$ cat src/rtl/result_collector_pkg.sv
// result_collector_pkg: shared types, default sizes and the round-robin helper
// for the result collector. The optional timestamp feature is selected in the
// top with RESULT_COLLECTOR_TSTAMP_EN.
package result_collector_pkg;

  localparam int RC_BLOCKS    = 192;
  localparam int RC_ID_WIDTH  = 8;
  localparam int RC_WORD_BITS = 64;

  typedef enum logic [1:0] {
    SCAN  = 2'd0,
    SHIFT = 2'd1,
    EMIT  = 2'd2
  } coll_state_t;

  // Successor of a block index in round-robin order, wrapping blocks-1 -> 0.
  function automatic int unsigned rr_next(input int unsigned ptr, input int unsigned blocks);
    return (ptr >= blocks - 32'd1) ? 32'd0 : ptr + 32'd1;
  endfunction

endpackage

$ cat src/rtl/result_collector_bit_deserializer.sv
// bit_deserializer: collects WORD_BITS serial bits, LSB first, into a word.
// done pulses combinationally in the cycle whose posedge stores the last bit.
module bit_deserializer
  import result_collector_pkg::*;
#(
  parameter int WORD_BITS = RC_WORD_BITS
) (
  input  logic                 clk,
  input  logic                 rst_n,
  input  logic                 shift_en,
  input  logic                 bit_in,
  output logic [WORD_BITS-1:0] word,
  output logic                 done
);

  localparam int CNT_W = $clog2(WORD_BITS);

  logic [WORD_BITS-1:0] shreg_q, shreg_d;
  logic [CNT_W-1:0]     bitcnt_q, bitcnt_d;

  // Store the presented bit at the current position and advance the counter.
  always_comb begin
    shreg_d  = shreg_q;
    bitcnt_d = bitcnt_q;
    done     = 1'b0;
    if (shift_en) begin
      shreg_d[bitcnt_q] = bit_in;
      if (bitcnt_q == CNT_W'(WORD_BITS - 1)) begin
        done     = 1'b1;
        bitcnt_d = '0;
      end else begin
        bitcnt_d = bitcnt_q + 1'b1;
      end
    end
  end

  // Reset drops any partial record so a new shift always starts at bit 0.
  always_ff @(posedge clk) begin
    if (!rst_n) begin
      shreg_q  <= '0;
      bitcnt_q <= '0;
    end else begin
      shreg_q  <= shreg_d;
      bitcnt_q <= bitcnt_d;
    end
  end

  assign word = shreg_q;

endmodule

$ cat src/rtl/result_collector.sv
// result_collector: round-robin drain of the hash block result FIFOs onto a
// valid/ready stream, plus sticky per-block overflow status.
// Optional feature: define RESULT_COLLECTOR_TSTAMP_EN to add a free-running
// cycle counter sampled at shift entry and presented on out_tstamp.
module result_collector
  import result_collector_pkg::*;
#(
  parameter int BLOCKS    = RC_BLOCKS,
  parameter int ID_WIDTH  = RC_ID_WIDTH,
  parameter int WORD_BITS = RC_WORD_BITS
) (
  input  logic                 clk,
  input  logic                 rst_n,
  input  logic [BLOCKS-1:0]    fifo_empty,
  input  logic [BLOCKS-1:0]    fifo_oflow,
  input  logic [BLOCKS-1:0]    fifo_bits,
  output logic [BLOCKS-1:0]    fifo_req,
  output logic                 out_valid,
  input  logic                 out_ready,
  output logic [ID_WIDTH-1:0]  out_block,
  output logic [WORD_BITS-1:0] out_data,
`ifdef RESULT_COLLECTOR_TSTAMP_EN
  output logic [31:0]          out_tstamp,
`endif
  input  logic                 oflow_clr,
  output logic                 oflow_any,
  output logic [ID_WIDTH-1:0]  oflow_first
);

  coll_state_t         state_q, state_d;
  logic [ID_WIDTH-1:0] ptr_q, ptr_d;
  logic [ID_WIDTH-1:0] idx_q, idx_d;
  logic [BLOCKS-1:0]   sticky_q, sticky_d;
  logic                oflow_any_q, oflow_any_d;
  logic [ID_WIDTH-1:0] oflow_first_q, oflow_first_d;
  logic                shift_en;
  logic                cur_bit;
  logic                deser_done;

  assign shift_en = (state_q == SHIFT);
  assign cur_bit  = fifo_bits[idx_q];

  bit_deserializer #(
    .WORD_BITS (WORD_BITS)
  ) u_deser (
    .clk      (clk),
    .rst_n    (rst_n),
    .shift_en (shift_en),
    .bit_in   (cur_bit),
    .word     (out_data),
    .done     (deser_done)
  );

  // Scan one index per cycle, shift the found block, hold the record until taken.
  always_comb begin
    state_d = state_q;
    ptr_d   = ptr_q;
    idx_d   = idx_q;
    unique case (state_q)
      SCAN: begin
        if (!fifo_empty[ptr_q]) begin
          idx_d   = ptr_q;
          state_d = SHIFT;
        end else begin
          ptr_d = ID_WIDTH'(rr_next(32'(ptr_q), BLOCKS));
        end
      end
      SHIFT: begin
        if (deser_done) state_d = EMIT;
      end
      EMIT: begin
        // Resume after the served block so every other block is seen first.
        if (out_ready) begin
          state_d = SCAN;
          ptr_d   = ID_WIDTH'(rr_next(32'(idx_q), BLOCKS));
        end
      end
      default: state_d = SCAN;
    endcase
  end

  // One-hot shift strobe toward the block being drained.
  always_comb begin
    fifo_req = '0;
    if (state_q == SHIFT) fifo_req[idx_q] = 1'b1;
  end

  // Sticky overflow with clear priority; summary flags lag sticky by one cycle.
  always_comb begin
    sticky_d      = (sticky_q | fifo_oflow) & ~{BLOCKS{oflow_clr}};
    oflow_any_d   = |sticky_q;
    oflow_first_d = '0;
    for (int i = BLOCKS - 1; i >= 0; i--) begin
      if (sticky_q[i]) oflow_first_d = ID_WIDTH'(i);
    end
  end

  // Control and status registers.
  always_ff @(posedge clk) begin
    if (!rst_n) begin
      state_q       <= SCAN;
      ptr_q         <= '0;
      idx_q         <= '0;
      sticky_q      <= '0;
      oflow_any_q   <= 1'b0;
      oflow_first_q <= '0;
    end else begin
      state_q       <= state_d;
      ptr_q         <= ptr_d;
      idx_q         <= idx_d;
      sticky_q      <= sticky_d;
      oflow_any_q   <= oflow_any_d;
      oflow_first_q <= oflow_first_d;
    end
  end

  assign out_valid   = (state_q == EMIT);
  assign out_block   = idx_q;
  assign oflow_any   = oflow_any_q;
  assign oflow_first = oflow_first_q;

`ifdef RESULT_COLLECTOR_TSTAMP_EN
  logic [31:0] cyc_q, cyc_d, tstamp_q, tstamp_d;

  // Timestamp is the counter value seen during the first SHIFT cycle.
  always_comb begin
    cyc_d    = cyc_q + 32'd1;
    tstamp_d = tstamp_q;
    if (state_q == SCAN && state_d == SHIFT) tstamp_d = cyc_q + 32'd1;
  end

  // Free-running cycle counter and captured timestamp.
  always_ff @(posedge clk) begin
    if (!rst_n) begin
      cyc_q    <= '0;
      tstamp_q <= '0;
    end else begin
      cyc_q    <= cyc_d;
      tstamp_q <= tstamp_d;
    end
  end

  assign out_tstamp = tstamp_q;
`endif

endmodule

$ cat config.mk
export PLATFORM = asap7
export DESIGN_NAME = result_collector
export DESIGN_NICKNAME = d
export VERILOG_FILES = /design/src/rtl/result_collector_pkg.sv /design/src/rtl/result_collector_bit_deserializer.sv /design/src/rtl/result_collector.sv
export SDC_FILE = /design/constraint.sdc
export NUM_CORES = 1
export LEC_CHECK = 0
export ABC_AREA = 1
export BUFFER_PORTS_ARGS = -buffer_cell BUFx2_ASAP7_75t_R
export CAP_MARGIN = 25
export CORE_AREA = 1 1 28 28.2
export CORNER = BC
export CTS_CLUSTER_DIAMETER = 5
export CTS_CLUSTER_SIZE = 14
export DETAILED_ROUTE_END_ITERATION = 7
export DIE_AREA = 0 0 29 29.2
export PLACE_DENSITY = 0.66
export SYNTH_ARGS = -nofsm -noshare
export SYNTH_HDL_FRONTEND = slang
export SYNTH_SLANG_ARGS = --single-unit
export TNS_END_PERCENT = 100
$ cat constraint.sdc
# times in ps, capacitances in fF
create_clock -name clk -period 820 [get_ports clk]
set_input_delay 82 -clock clk [delete_from_list [all_inputs] [get_ports clk]]
set_output_delay 82 -clock clk [all_outputs]
set_load 5 [all_outputs]
== After elaboration in Yosys (flattened, before gate mapping) ==
Index checks and enable logic that the tools add are counted.
W data, S select, Z words.

* Add/sub/neg operators: 3
* $lt $le $gt $ge: 7
* Eq/ne operators: 7
* Multiplexer cells: 213
* Bitwise logic cells: 5
* Reductions and logical operators: 16

{| class="wikitable"
|+ Operators with widths
! operator !! number
|-
| $mux W8 || 68
|-
| $mux W7 || 64
|-
| $mux W6 || 33
|-
| $and A192 B192 Y192 || 1
|-
| $mux W192 || 1
|-
| $not A192 Y192 || 1
|-
| $or A192 B192 Y192 || 1
|-
| $reduce_or A192 Y1 || 1
|-
| $reduce_or A129 Y1 || 1
|-
| $mux W5 || 16
|-
| $reduce_or A65 Y1 || 1
|-
| $bwmux W64 || 1
|-
| $reduce_or A33 Y1 || 1
|-
| $mux W4 || 8
|-
| $lt A8 B9 Y1 const B || 2
|-
| $reduce_or A17 Y1 || 1
|-
| $add A8 B1 Y8 const B || 2
|-
| $bmux W1 S8 || 2
|-
| $ge A8 B8 Y1 const B || 2
|-
| $pmux W8 S2 || 1
|-
| $mux W3 || 4
|-
| $mux W2 || 5
|-
| $reduce_or A9 Y1 || 1
|-
| $demux W1 S8 || 1
|-
| 21 further kinds || 32
|}

* Flip-flop bits (word level): 289
* Logic and storage cells: 266

== Longest topological paths before layout ==
Gate-level depths: netlist of run 1.

* Depth in word-level cells: 191
* Gate-level depth with buffers: 95
* Depth with buffers taken out: 95

== Hierarchy ==
Synthesis of run 1 repeated with hierarchy kept, for this count alone.

* Cell total of the unflattened synthesis: 2267
* Area total of the unflattened synthesis: 273.535 um^2

{| class="wikitable"
|+ By module, submodules not included
! module !! instances !! cells each !! area each (um^2)
|-
| result_collector || 1 || 1838 || 215.142
|-
| bit_deserializer || 1 || 429 || 58.393
|}

== Least setup slack after synthesis of run 1 ==
Ideal clock, no wire load.

* Path kind: register to register
* Start: reg sticky_q[191]
* End: reg oflow_first_q[0], in the netlist oflow_first[0]
* Setup time: 14.9 ps
* Arrival: 928.9 ps
* Data required time: 805.1 ps
* Path slack: -123.7 ps
* Stages on the path, launching flop included: 96
* Clock period less this slack: 943.7 ps
* Cells stage by stage: DFFHQNx1 -> INVx2 -> NAND2x1 -> AOI21x1 -> OAI21x1 -> AOI21x1 -> OAI21x1 -> AOI21x1 -> OAI21x1 -> AOI21x1 -> OAI21x1 -> AOI21x1 -> OAI21x1 -> AOI21x1 -> OAI21x1 -> AOI21x1 -> OAI21x1 -> AOI21x1 -> [... 60 more ...] -> OAI21x1 -> AOI21x1 -> OAI21x1 -> AOI21x1 -> OAI21x1 -> AOI21x1 -> OAI21x1 -> AOI21x1 -> OAI21x1 -> AOI21x1 -> OAI21x1 -> AOI21x1 -> OAI21x1 -> AOI21x1 -> OAI21x1 -> AOI21x1 -> OAI21x1 -> AOI21x1

* Word-level cells in the longest chain between the ends: 191

{| class="wikitable"
|+ RTL lines
! what !! RTL line !! text
|-
| from (decl) || result_collector.sv:33 || <nowiki>logic [BLOCKS-1:0] sticky_q, sticky_d;</nowiki>
|-
| from (signal assigned) || result_collector.sv:111 || <nowiki>sticky_q <= sticky_d;</nowiki>
|-
| $mux W8 (64 in series) || result_collector.sv:94 || <nowiki>if (sticky_q[i]) oflow_first_d = ID_WIDTH'(i);</nowiki>
|-
| $mux W7 (64 in series) || result_collector.sv:94 ||
|-
| $mux W6 (32 in series) || result_collector.sv:94 ||
|-
| $mux W5 (16 in series) || result_collector.sv:94 ||
|-
| $mux W4 (8 in series) || result_collector.sv:94 ||
|-
| $mux W3 (4 in series) || result_collector.sv:94 ||
|-
| $mux W2 (2 in series) || result_collector.sv:94 ||
|-
| $mux W1 || result_collector.sv:94 ||
|-
| to (signal assigned) || result_collector.sv:113 || <nowiki>oflow_first_q <= oflow_first_d;</nowiki>
|-
| to (decl) || result_collector.sv:35 || <nowiki>logic [ID_WIDTH-1:0] oflow_first_q, oflow_first_d;</nowiki>
|}

No other way between the ends.
A chain may end at the register's enable or synchronous reset.

== Worst setup path in the final report of run 1 ==
Ends and elaborated chain as after synthesis.

==> results of run 1 <==
[final timing paths]
check	to	start	slack, ps	cells after the start
max reg2reg	oflow_first[0]	sticky_q[191]	-185	95
min reg2reg	oflow_first[0]	sticky_q[1]	41	1
max	oflow_first[0]	sticky_q[191]	-185	95
min	sticky_q[100]	fifo_oflow[100]	25	2
[final cells by class]
type	instances	area [µm²]
Inverter	340	15.3
Clock buffer	53	15.5
Timing Repair Buffer	893	66.7
Fill cell	3712	382
Tap cell	251	7.32
Clock inverter	17	2.87
Multi-Input combinational cell	1480	154
Sequential cell	289	84.3
[stage by stage]
step	setup WS, ps	util [%]	hold WS (ps)
4_1_cts	-187	47.5	18.0
2_1_floorplan	-123	-	39.3
5_1_grt	-239	47.5	19.3
3_3_place_gp	-172	44.8	42.1
3_5_place_dp	-184	45.0	41.2
6_report	-185	47.5	25.2
[metal layers]
| metal | track usage (%) | share of wire, % | up-vias |
|---|---|---|---|
| M2 | 30.6 | 34 | 13200 |
| M4 | 9.66 | 19 | 594 |
| M6 | 0 | 0.019 | 2 |
| M7 | 0.216 | 0.17 | - |
| M5 | 5.84 | 6.8 | 20 |
| M3 | 24.3 | 40 | 2395 |
| M1 | - | - | 9408 |
[registers in the layout, indices dropped and copies added, names as in the netlist]
name,count
state_q,2
oflow_first,8
ptr_q,8
u_deser.word,64
sticky_q,192
u_deser.bitcnt_q,6
out_block,8
oflow_any,1
[kinds of logic after synthesis]
group / after synthesis
AOI/OAI and AO/OA: 816
and+or+nand+nor: 660
buffers and inverters: 468
DFF: 289
xor gates and xnor gates: 4
[critical path: cells and delay by family, from the launching register on]
| kind | cells | cell delay [ps] |
|---|---|---|
| DFF | 1 | 39 |
| AOI/OAI and AO/OA | 93 | 922 |
| buffers and inverters | 1 | 9 |
| and+or+nand+nor | 1 | 8 |
[power groups by stage]
stage	clock network [mW]	registers, mW	logic (mW)
finish	0.836	0.615	0.980
floorplan	0	0.618	0.782
CTS	0.840	0.615	0.969
global route	0.859	0.617	1.01
global placement	0	0.627	0.927
detailed placement	0	0.628	0.966
[cells in the mapped netlist, drive strengths merged]
| cell type | number |
|---|---|
| AND5 | 13 |
| INV | 340 |
| XOR2 | 4 |
| DFFHQN | 289 |
| OR4 | 18 |
| OR5 | 20 |
| NOR2 | 171 |
| BUF | 128 |
| AND3 | 139 |
| OA211 | 78 |
| AO22 | 67 |
| AO32 | 6 |
| OR2 | 6 |
| AND2 | 126 |
| NAND2 | 141 |
| OAI22 | 1 |
| AOI21 | 74 |
| AO21 | 46 |
| AOI211 | 4 |
| OR3 | 4 |
| OAI21 | 76 |
| AO221 | 111 |
| NOR3 | 2 |
| OA22 | 9 |
| NAND3 | 2 |
| OA21 | 344 |
| AND4 | 18 |
==> results.yml, run 1 <==
outcome:
  status: "complete, but fails checks"
  violations: "setup timing"
cts:
  cts_tree: "built"
  cts_buffers: 38
  cts_root_buf: "BUFx8"
  cts_sinks: 289
  post_cts_resized: 0
  cts_setup_buffers: 0
  cts_hold_buffers: 0
  clk_pin_slew_ps: 10
  clkLatencyLatePin_ps: 72
  h-tree-depth: 2
  clk_path_buf_depth: 3
yosys:
  yosys_warnings: 1
  syn_area_per_cell_um2: 0.117
  synth_cell_types: 30
  synth_top_area_share_pct: 32.1
  synth-simple-area-share_pct: 22.7
  synthesis.area_um2: 263
  synth.top_cells.by_area: "DFFHQNx1 32%, OA21x2 13%, AO221x1 6.2%"
  synth_comb_area_leader: "compound AO/OA/AOI/OAI gates"
  ys_ff_latch: 289
  synth_compound_area_share_pct: 35.6
  synthXorXnorAreaFrac_pct: 0.244
  yosysTopAreaCell: "DFFHQNx1"
  syn-num-nets: 2817
  netlist_instances: 2237
  synth-adder-area-share_pct: 0
  ys_seq_area_share_pct: 32.1
placement:
  place_congestion: 0.633
  post_dp_cell_area_um2: 327
  io_buffers: 853
  dp_hpwl_mm: 8.58
  placed_cells: 3253
timing:
  tightest_slew_ps: 249
  period_share_pct: 123
  fin_skew_ps: 7.61
  rsz0062_at_grt: "yes"
  slew_violations: 0
  slew_headroom_pct: 22.1
  tns_ps: -185
  fmax_ghz: 0.995
  fin_ws_ps: -185
  hold_violations: 0
  finalSetupViolCount: 1
  min_period_ps: 1005
drt:
  viasPerCell: 7.70
  ant_nets: 0
  m3_length_mm: 4.22
  m2_length_mm: 3.58
  wl_m4_mm: 1.94
  drcViolationCount: 0
  initialDrtViolationCount: 626
  vias: 25600
  routedWlPerCell_um: 3.15
  firstDrtPassIters: 5
  wl_mm: 10.5
power_and_ir_drop:
  power_mw: 2.43
  power.leakage_nw: 220
  p_switching_mw: 0.842
  vdd_drop_max_mv: 3.01
  power.share.clock_pct: 34.4
  power_frac_comb_pct: 40.3
  internal_power_mw: 1.59
  power_per_cell_area_nw_per_um2: 7030
  sw_frac_of_total_pct: 34.6
  power_frac_seq_pct: 25.3
final_layout:
  areaGrowthSynthToFinish_pct: 31.7
  layout_commonest_cell: "BUFx2"
  stdcell_count: 3323
  post-route-cell-area_um2: 346
  drive_above_1_share_pct: 50.8
  n_antenna_cell: 0
  mostFrequentLayoutCells: "854 x BUFx2, 344 x OA21x2, 311 x INVx1"
  nNetsFinal: 3622
setup_path:
  worst-path-max-fanout: 2
  worstPathRequired_ps: 874
  crit_slowest_cell: "DFFHQNx1"
  start_kind: "register"
  cp_common_cell: "AOI21x1"
  end_kind: "register"
  critPathArrivalTime_ps: 1059
  max_stage_delay_ps: 39
  crit_type: "register to register"
global_routing:
  grt_pass1_wl_mm: 14.6
  grt_util_all_layers_pct: 14.1
  grt_max_degree: 131
  grt_remaining_overflow: 0
  grt_pass1_vias: 23300
floorplanning:
  core-area_um2: 728
  start_util_pct: 36.1
  die-area_um2: 847
  die_x_um: 29
  ios: 854
  num_rows: 100
  chipHeight_um: 29.2
worst_hold_path:
  hp-class: "input pin to register"
flow_run:
  maxCapViolations: 0
Power figures use the tool's default switching activity.
==> run 2: changes to the inputs <==
- CELL_PAD_IN_SITES_DETAIL_PLACEMENT: default -> 1
- CELL_PAD_IN_SITES_GLOBAL_PLACEMENT: default -> 2
- CORE_AREA: 1 1 28 28.2 -> default
- CORE_ASPECT_RATIO: default -> 1.75
- CORE_MARGIN: default -> 0.5
- CORE_UTILIZATION: default -> 27
- DIE_AREA: 0 0 29 29.2 -> default
- PLACE_DENSITY: 0.66 -> 0.91
==> run 2 against run 1 <==
The flow still finishes with violations (setup timing); non-clock buffer count grew 5; cell area down 0.54%; global-route usage down 2.2 points.
==> results.yml, run 2 (synthesis results as in run 1) <==
outcome:
  status: "complete, but fails checks"
  violations: "setup timing"
final_layout:
  n_antenna_cell: 0
  areaGrowthSynthToFinish_pct: 31.0
  nFillCells: 5939
  regMostFlops: "sticky_q"
  drive_above_1_share_pct: 50.8
  fin_util_pct: 35.7
  layout_commonest_cell: "BUFx2"
  largest_register_ffs: 192
  mostFrequentLayoutCells: "855 x BUFx2, 344 x OA21x2, 311 x INVx1"
  nNetsFinal: 3623
setup_path:
  max_stage_delay_ps: 41
  worstPathRequired_ps: 877
  worst-path-max-fanout: 2
  crit_type: "register to register"
  critPathArrivalTime_ps: 1070
  end_kind: "register"
  cp_common_cell: "AOI21x1"
  start_kind: "register"
  crit_slowest_cell: "DFFHQNx1"
cts:
  clk_pin_slew_ps: 10
  clk_path_buf_depth: 3
  cts_sinks: 289
  cts_root_buf: "BUFx8"
  post_cts_resized: 0
  h-tree-depth: 2
  cts_buffers: 34
  cts_tree: "built"
  clkLatencyLatePin_ps: 73
  cts_hold_buffers: 0
global_routing:
  grt_max_degree: 150
  grt_util_all_layers_pct: 11.9
  grt_remaining_overflow: 0
  grt_pass1_vias: 23900
  grt_pass1_wl_mm: 15.0
timing:
  fmax_ghz: 0.987
  finalSetupViolCount: 1
  tightest_slew_ps: 241
  fin_skew_ps: 8.46
  period_share_pct: 124
  slew_violations: 0
  slew_headroom_pct: 24.7
  min_period_ps: 1013
  fin_ws_ps: -193
  rsz0062_at_grt: "yes"
  hold_violations: 0
  tns_ps: -193
floorplanning:
  ios: 854
  chipHeight_um: 42.3
  start_util_pct: 27.2
  core-area_um2: 964
  die_x_um: 24.6
  die-area_um2: 1040
  num_rows: 152
drt:
  drcViolationCount: 0
  routedWlPerCell_um: 3.17
  vias: 25100
  initialDrtViolationCount: 464
  firstDrtPassIters: 4
  ant_nets: 0
  wl_mm: 10.7
  viasPerCell: 7.45
placement:
  dpl_worst_slack_ps: -197
  io_buffers: 853
  dp_hpwl_mm: 8.83
  place_congestion: 0.646
power_and_ir_drop:
  power_per_cell_area_nw_per_um2: 6640
  vdd_drop_max_mv: 1.92
  power.leakage_nw: 215
worst_hold_path:
  hp-class: "input pin to register"
flow_run:
  maxCapViolations: 0
run 2: cell count changes in the layout (fill, tap and decap cells not counted), sizes merged:
cell	change
INV	-5
CKINVDC	+3
BUF	-4
run 2: layout make-up:
| cell class | instances | area (µm²) | area share (%) |
|---|---|---|---|
| clock inverters | 15 | 3.53 | 1.03 |
| flip-flops and latches | 289 | 84.3 | 24.5 |
| multi-input cells | 1480 | 154 | 44.7 |
| well taps | 304 | 8.86 | 2.58 |
| clock buffers | 44 | 11.9 | 3.47 |
| inverters | 340 | 15.3 | 4.46 |
| repair buffers | 898 | 66.2 | 19.3 |
run 2: final timing paths:
kind                         end            start  cells past startpoint  slack [ps]
setup reg to reg  oflow_first[0]    sticky_q[191]                     95        -193
hold reg to reg   oflow_first[0]      sticky_q[1]                      1          42
hold / removal     sticky_q[102]  fifo_oflow[102]                      2          24
setup / recovery  oflow_first[0]    sticky_q[191]                     95        -193
run 2: layer usage:
| metal | vias up | global-route usage (%) | wire length (µm) |
|---|---|---|---|
| M7 | - | 0.571 | 25 |
| M6 | 6 | 0.399 | 14 |
| M5 | 10 | 3.75 | 557 |
| M4 | 416 | 5.94 | 1420 |
| M3 | 1882 | 26.4 | 5410 |
| M2 | 13400 | 21.1 | 3260 |
| M1 | 9403 | - | - |
run 2: worst max-delay path, delay by kind of cell (launching register included):
kind / cells / cell delay (ps)
buffers and inverters: 1 / 10
AO/OA/AOI/OAI: 93 / 928
AND/OR/NAND/NOR: 1 / 8
flip-flops: 1 / 41
run 2: what timing repair did:
item,in CTS,in global routing
pin swaps,0,1
endpoints found under the setup margin,1,1
setup buffers,1,0
gates cloned,0,0
run 2: through the flow:
| stage | std cells | instance area, µm² | power, mW | hold WS (ps) |
|---|---|---|---|---|
| 2_1_floorplan | 2237 | 263 | 1.40 | 39.3 |
| 3_3_place_gp | 3310 | 328 | 1.59 | 41.7 |
| 3_5_place_dp | 3310 | 328 | 1.59 | 42.1 |
| 4_1_cts | 3370 | 344 | 2.28 | 11.0 |
| 5_1_grt | 3370 | 344 | 2.34 | 19.1 |
| 6_report | 3370 | 344 | 2.28 | 23.5 |
run 2: power by group:
| group | internal [mW] | switching (mW) |
|---|---|---|
| Combinational | 0.440 | 0.528 |
| Sequential | 0.577 | 0.0404 |
| Clock | 0.425 | 0.274 |
==> run 3: changes to the inputs <==
- clock period: 820 -> 930 ps (I/O delays scaled with it)
==> run 3 against run 2 <==
The flow still finishes with violations (setup timing); hold slack gained 8.7 ps; clock skew grew 2.4 ps; critical path depth is the same; fmax shrank 0.30%.
==> results.yml, run 3 (synthesis results as in run 1) <==
placement:
  dp_hpwl_mm: 8.79
  io_buffers: 853
  placed_cells: 3293
  place_congestion: 0.644
setup_path:
  cp_common_cell: "AOI21x1"
  end_kind: "register"
  r2r_cells: 95
  ff2ff_setup_slack_ps: -86
  worstPathRequired_ps: 986
  crit-reg2reg-capture: "oflow_first[0]"
  rr_startpoint: "sticky_q[191]"
  crit_slowest_cell: "DFFHQNx1"
  path_delay_family: "compound AO/OA/AOI/OAI gates"
  cp_num_buf_inv: 1
  worst-path-max-fanout: 2
  critPathArrivalTime_ps: 1072
  max_stage_delay_ps: 41
  start_kind: "register"
  crit_type: "register to register"
final_layout:
  largest_register_ffs: 192
  stdcell_count: 3349
  n_antenna_cell: 0
  nNetsFinal: 3607
  layout_commonest_cell: "BUFx2"
  regMostFlops: "sticky_q"
  nFillCells: 6039
  mostFrequentLayoutCells: "855 x BUFx2, 344 x OA21x2, 311 x INVx1"
  areaGrowthSynthToFinish_pct: 30.2
  drive_above_1_share_pct: 50.4
timing:
  finalSetupViolCount: 1
  tns_ps: -85.8
  fin_ws_ps: -85.8
  fmax_ghz: 0.984
  min_period_ps: 1016
  rsz0062_at_grt: "yes"
  hold_violations: 0
  slew_headroom_pct: 21.8
  slew_violations: 0
  fin_skew_ps: 10.9
  period_share_pct: 109
  tightest_slew_ps: 250
floorplanning:
  num_rows: 152
  core-area_um2: 964
  die-area_um2: 1040
  die_x_um: 24.6
  ios: 854
  chipHeight_um: 42.3
  start_util_pct: 27.2
cts:
  cts_buffers: 34
  h-tree-depth: 2
  clk_path_buf_depth: 3
  cts_tree: "built"
  cts_root_buf: "BUFx8"
  post_cts_resized: 0
  cts_setup_buffers: 2
  cts_sinks: 289
  clkLatencyLatePin_ps: 75
  clk_pin_slew_ps: 10
  cts_hold_buffers: 0
outcome:
  status: "complete, but fails checks"
  violations: "setup timing"
flow_run:
  maxCapViolations: 0
drt:
  ant_nets: 0
  m3_length_mm: 5.43
  vias: 25100
  wl_mm: 10.7
  firstDrtPassIters: 5
  m2_length_mm: 3.23
  viasPerCell: 7.48
  wl_m4_mm: 1.44
  routedWlPerCell_um: 3.19
  drcViolationCount: 0
  initialDrtViolationCount: 430
global_routing:
  busiest_layer: "M3"
  gr-usage-m2_pct: 21.0
  grt_remaining_overflow: 0
  grt_pass1_wl_mm: 15.0
  grt_util_all_layers_pct: 11.9
  grt_max_degree: 149
  grt_pass1_vias: 23900
  grt_use_m3_pct: 26.4
  use_m4_pct: 6.25
power_and_ir_drop:
  power.leakage_nw: 213
  power_per_cell_area_nw_per_um2: 5830
  vdd_drop_max_mv: 2.22
worst_hold_path:
  whs_path_depth: 2
  min_from: "fifo_oflow[110]"
  min_to: "sticky_q[110]"
  hp-class: "input pin to register"
-- run 3: layer usage --
layer	part of all wire [%]	up-vias
M7	0	-
M6	0	0
M5	5.5	4
M4	13	436
M3	51	1898
M2	30	13400
M1	-	9366
-- run 3: cell type report --
class	instances	area (µm²)	share of cell area, %
multi-input cells	1480	154	45.0
flip-flops and latches	289	84.3	24.6
clock buffers	40	11.3	3.32
well taps	304	8.86	2.59
clock inverters	14	3.38	0.989
repair buffers	882	64.8	19.0
inverters	340	15.3	4.49
-- run 3: worst max-delay path by stage --
stage	endpoint	depth (start not counted)	startpoint
global route	oflow_first[0]	95	sticky_q[191]
floorplan	oflow_first[0]	95	sticky_q[191]
finish	oflow_first[0]	95	sticky_q[191]
global placement	oflow_first[0]	95	sticky_q[191]
detailed placement	oflow_first[0]	95	sticky_q[191]
CTS	oflow_first[0]	95	sticky_q[191]
-- run 3: stage by stage --
step	hold WS [ps]	instance area [µm²]	worst slack, ps	power (mW)	util [%]
detailed placement	42.6	327	-85.4	1.40	33.9
global route	26.4	342	-151	2.05	35.5
finish	32.2	342	-85.8	1.99	35.5
CTS	20.6	342	-93.3	2.00	35.5
global placement	41.3	327	-75.4	1.39	33.9
floorplan	39.3	263	-13.3	1.23	-
-- run 3: where the power goes --
| part | internal, mW | total, mW | switching, mW |
|---|---|---|---|
| combinational | 0.385 | 0.846 | 0.460 |
| clock | 0.362 | 0.600 | 0.238 |
| sequential | 0.509 | 0.548 | 0.0393 |
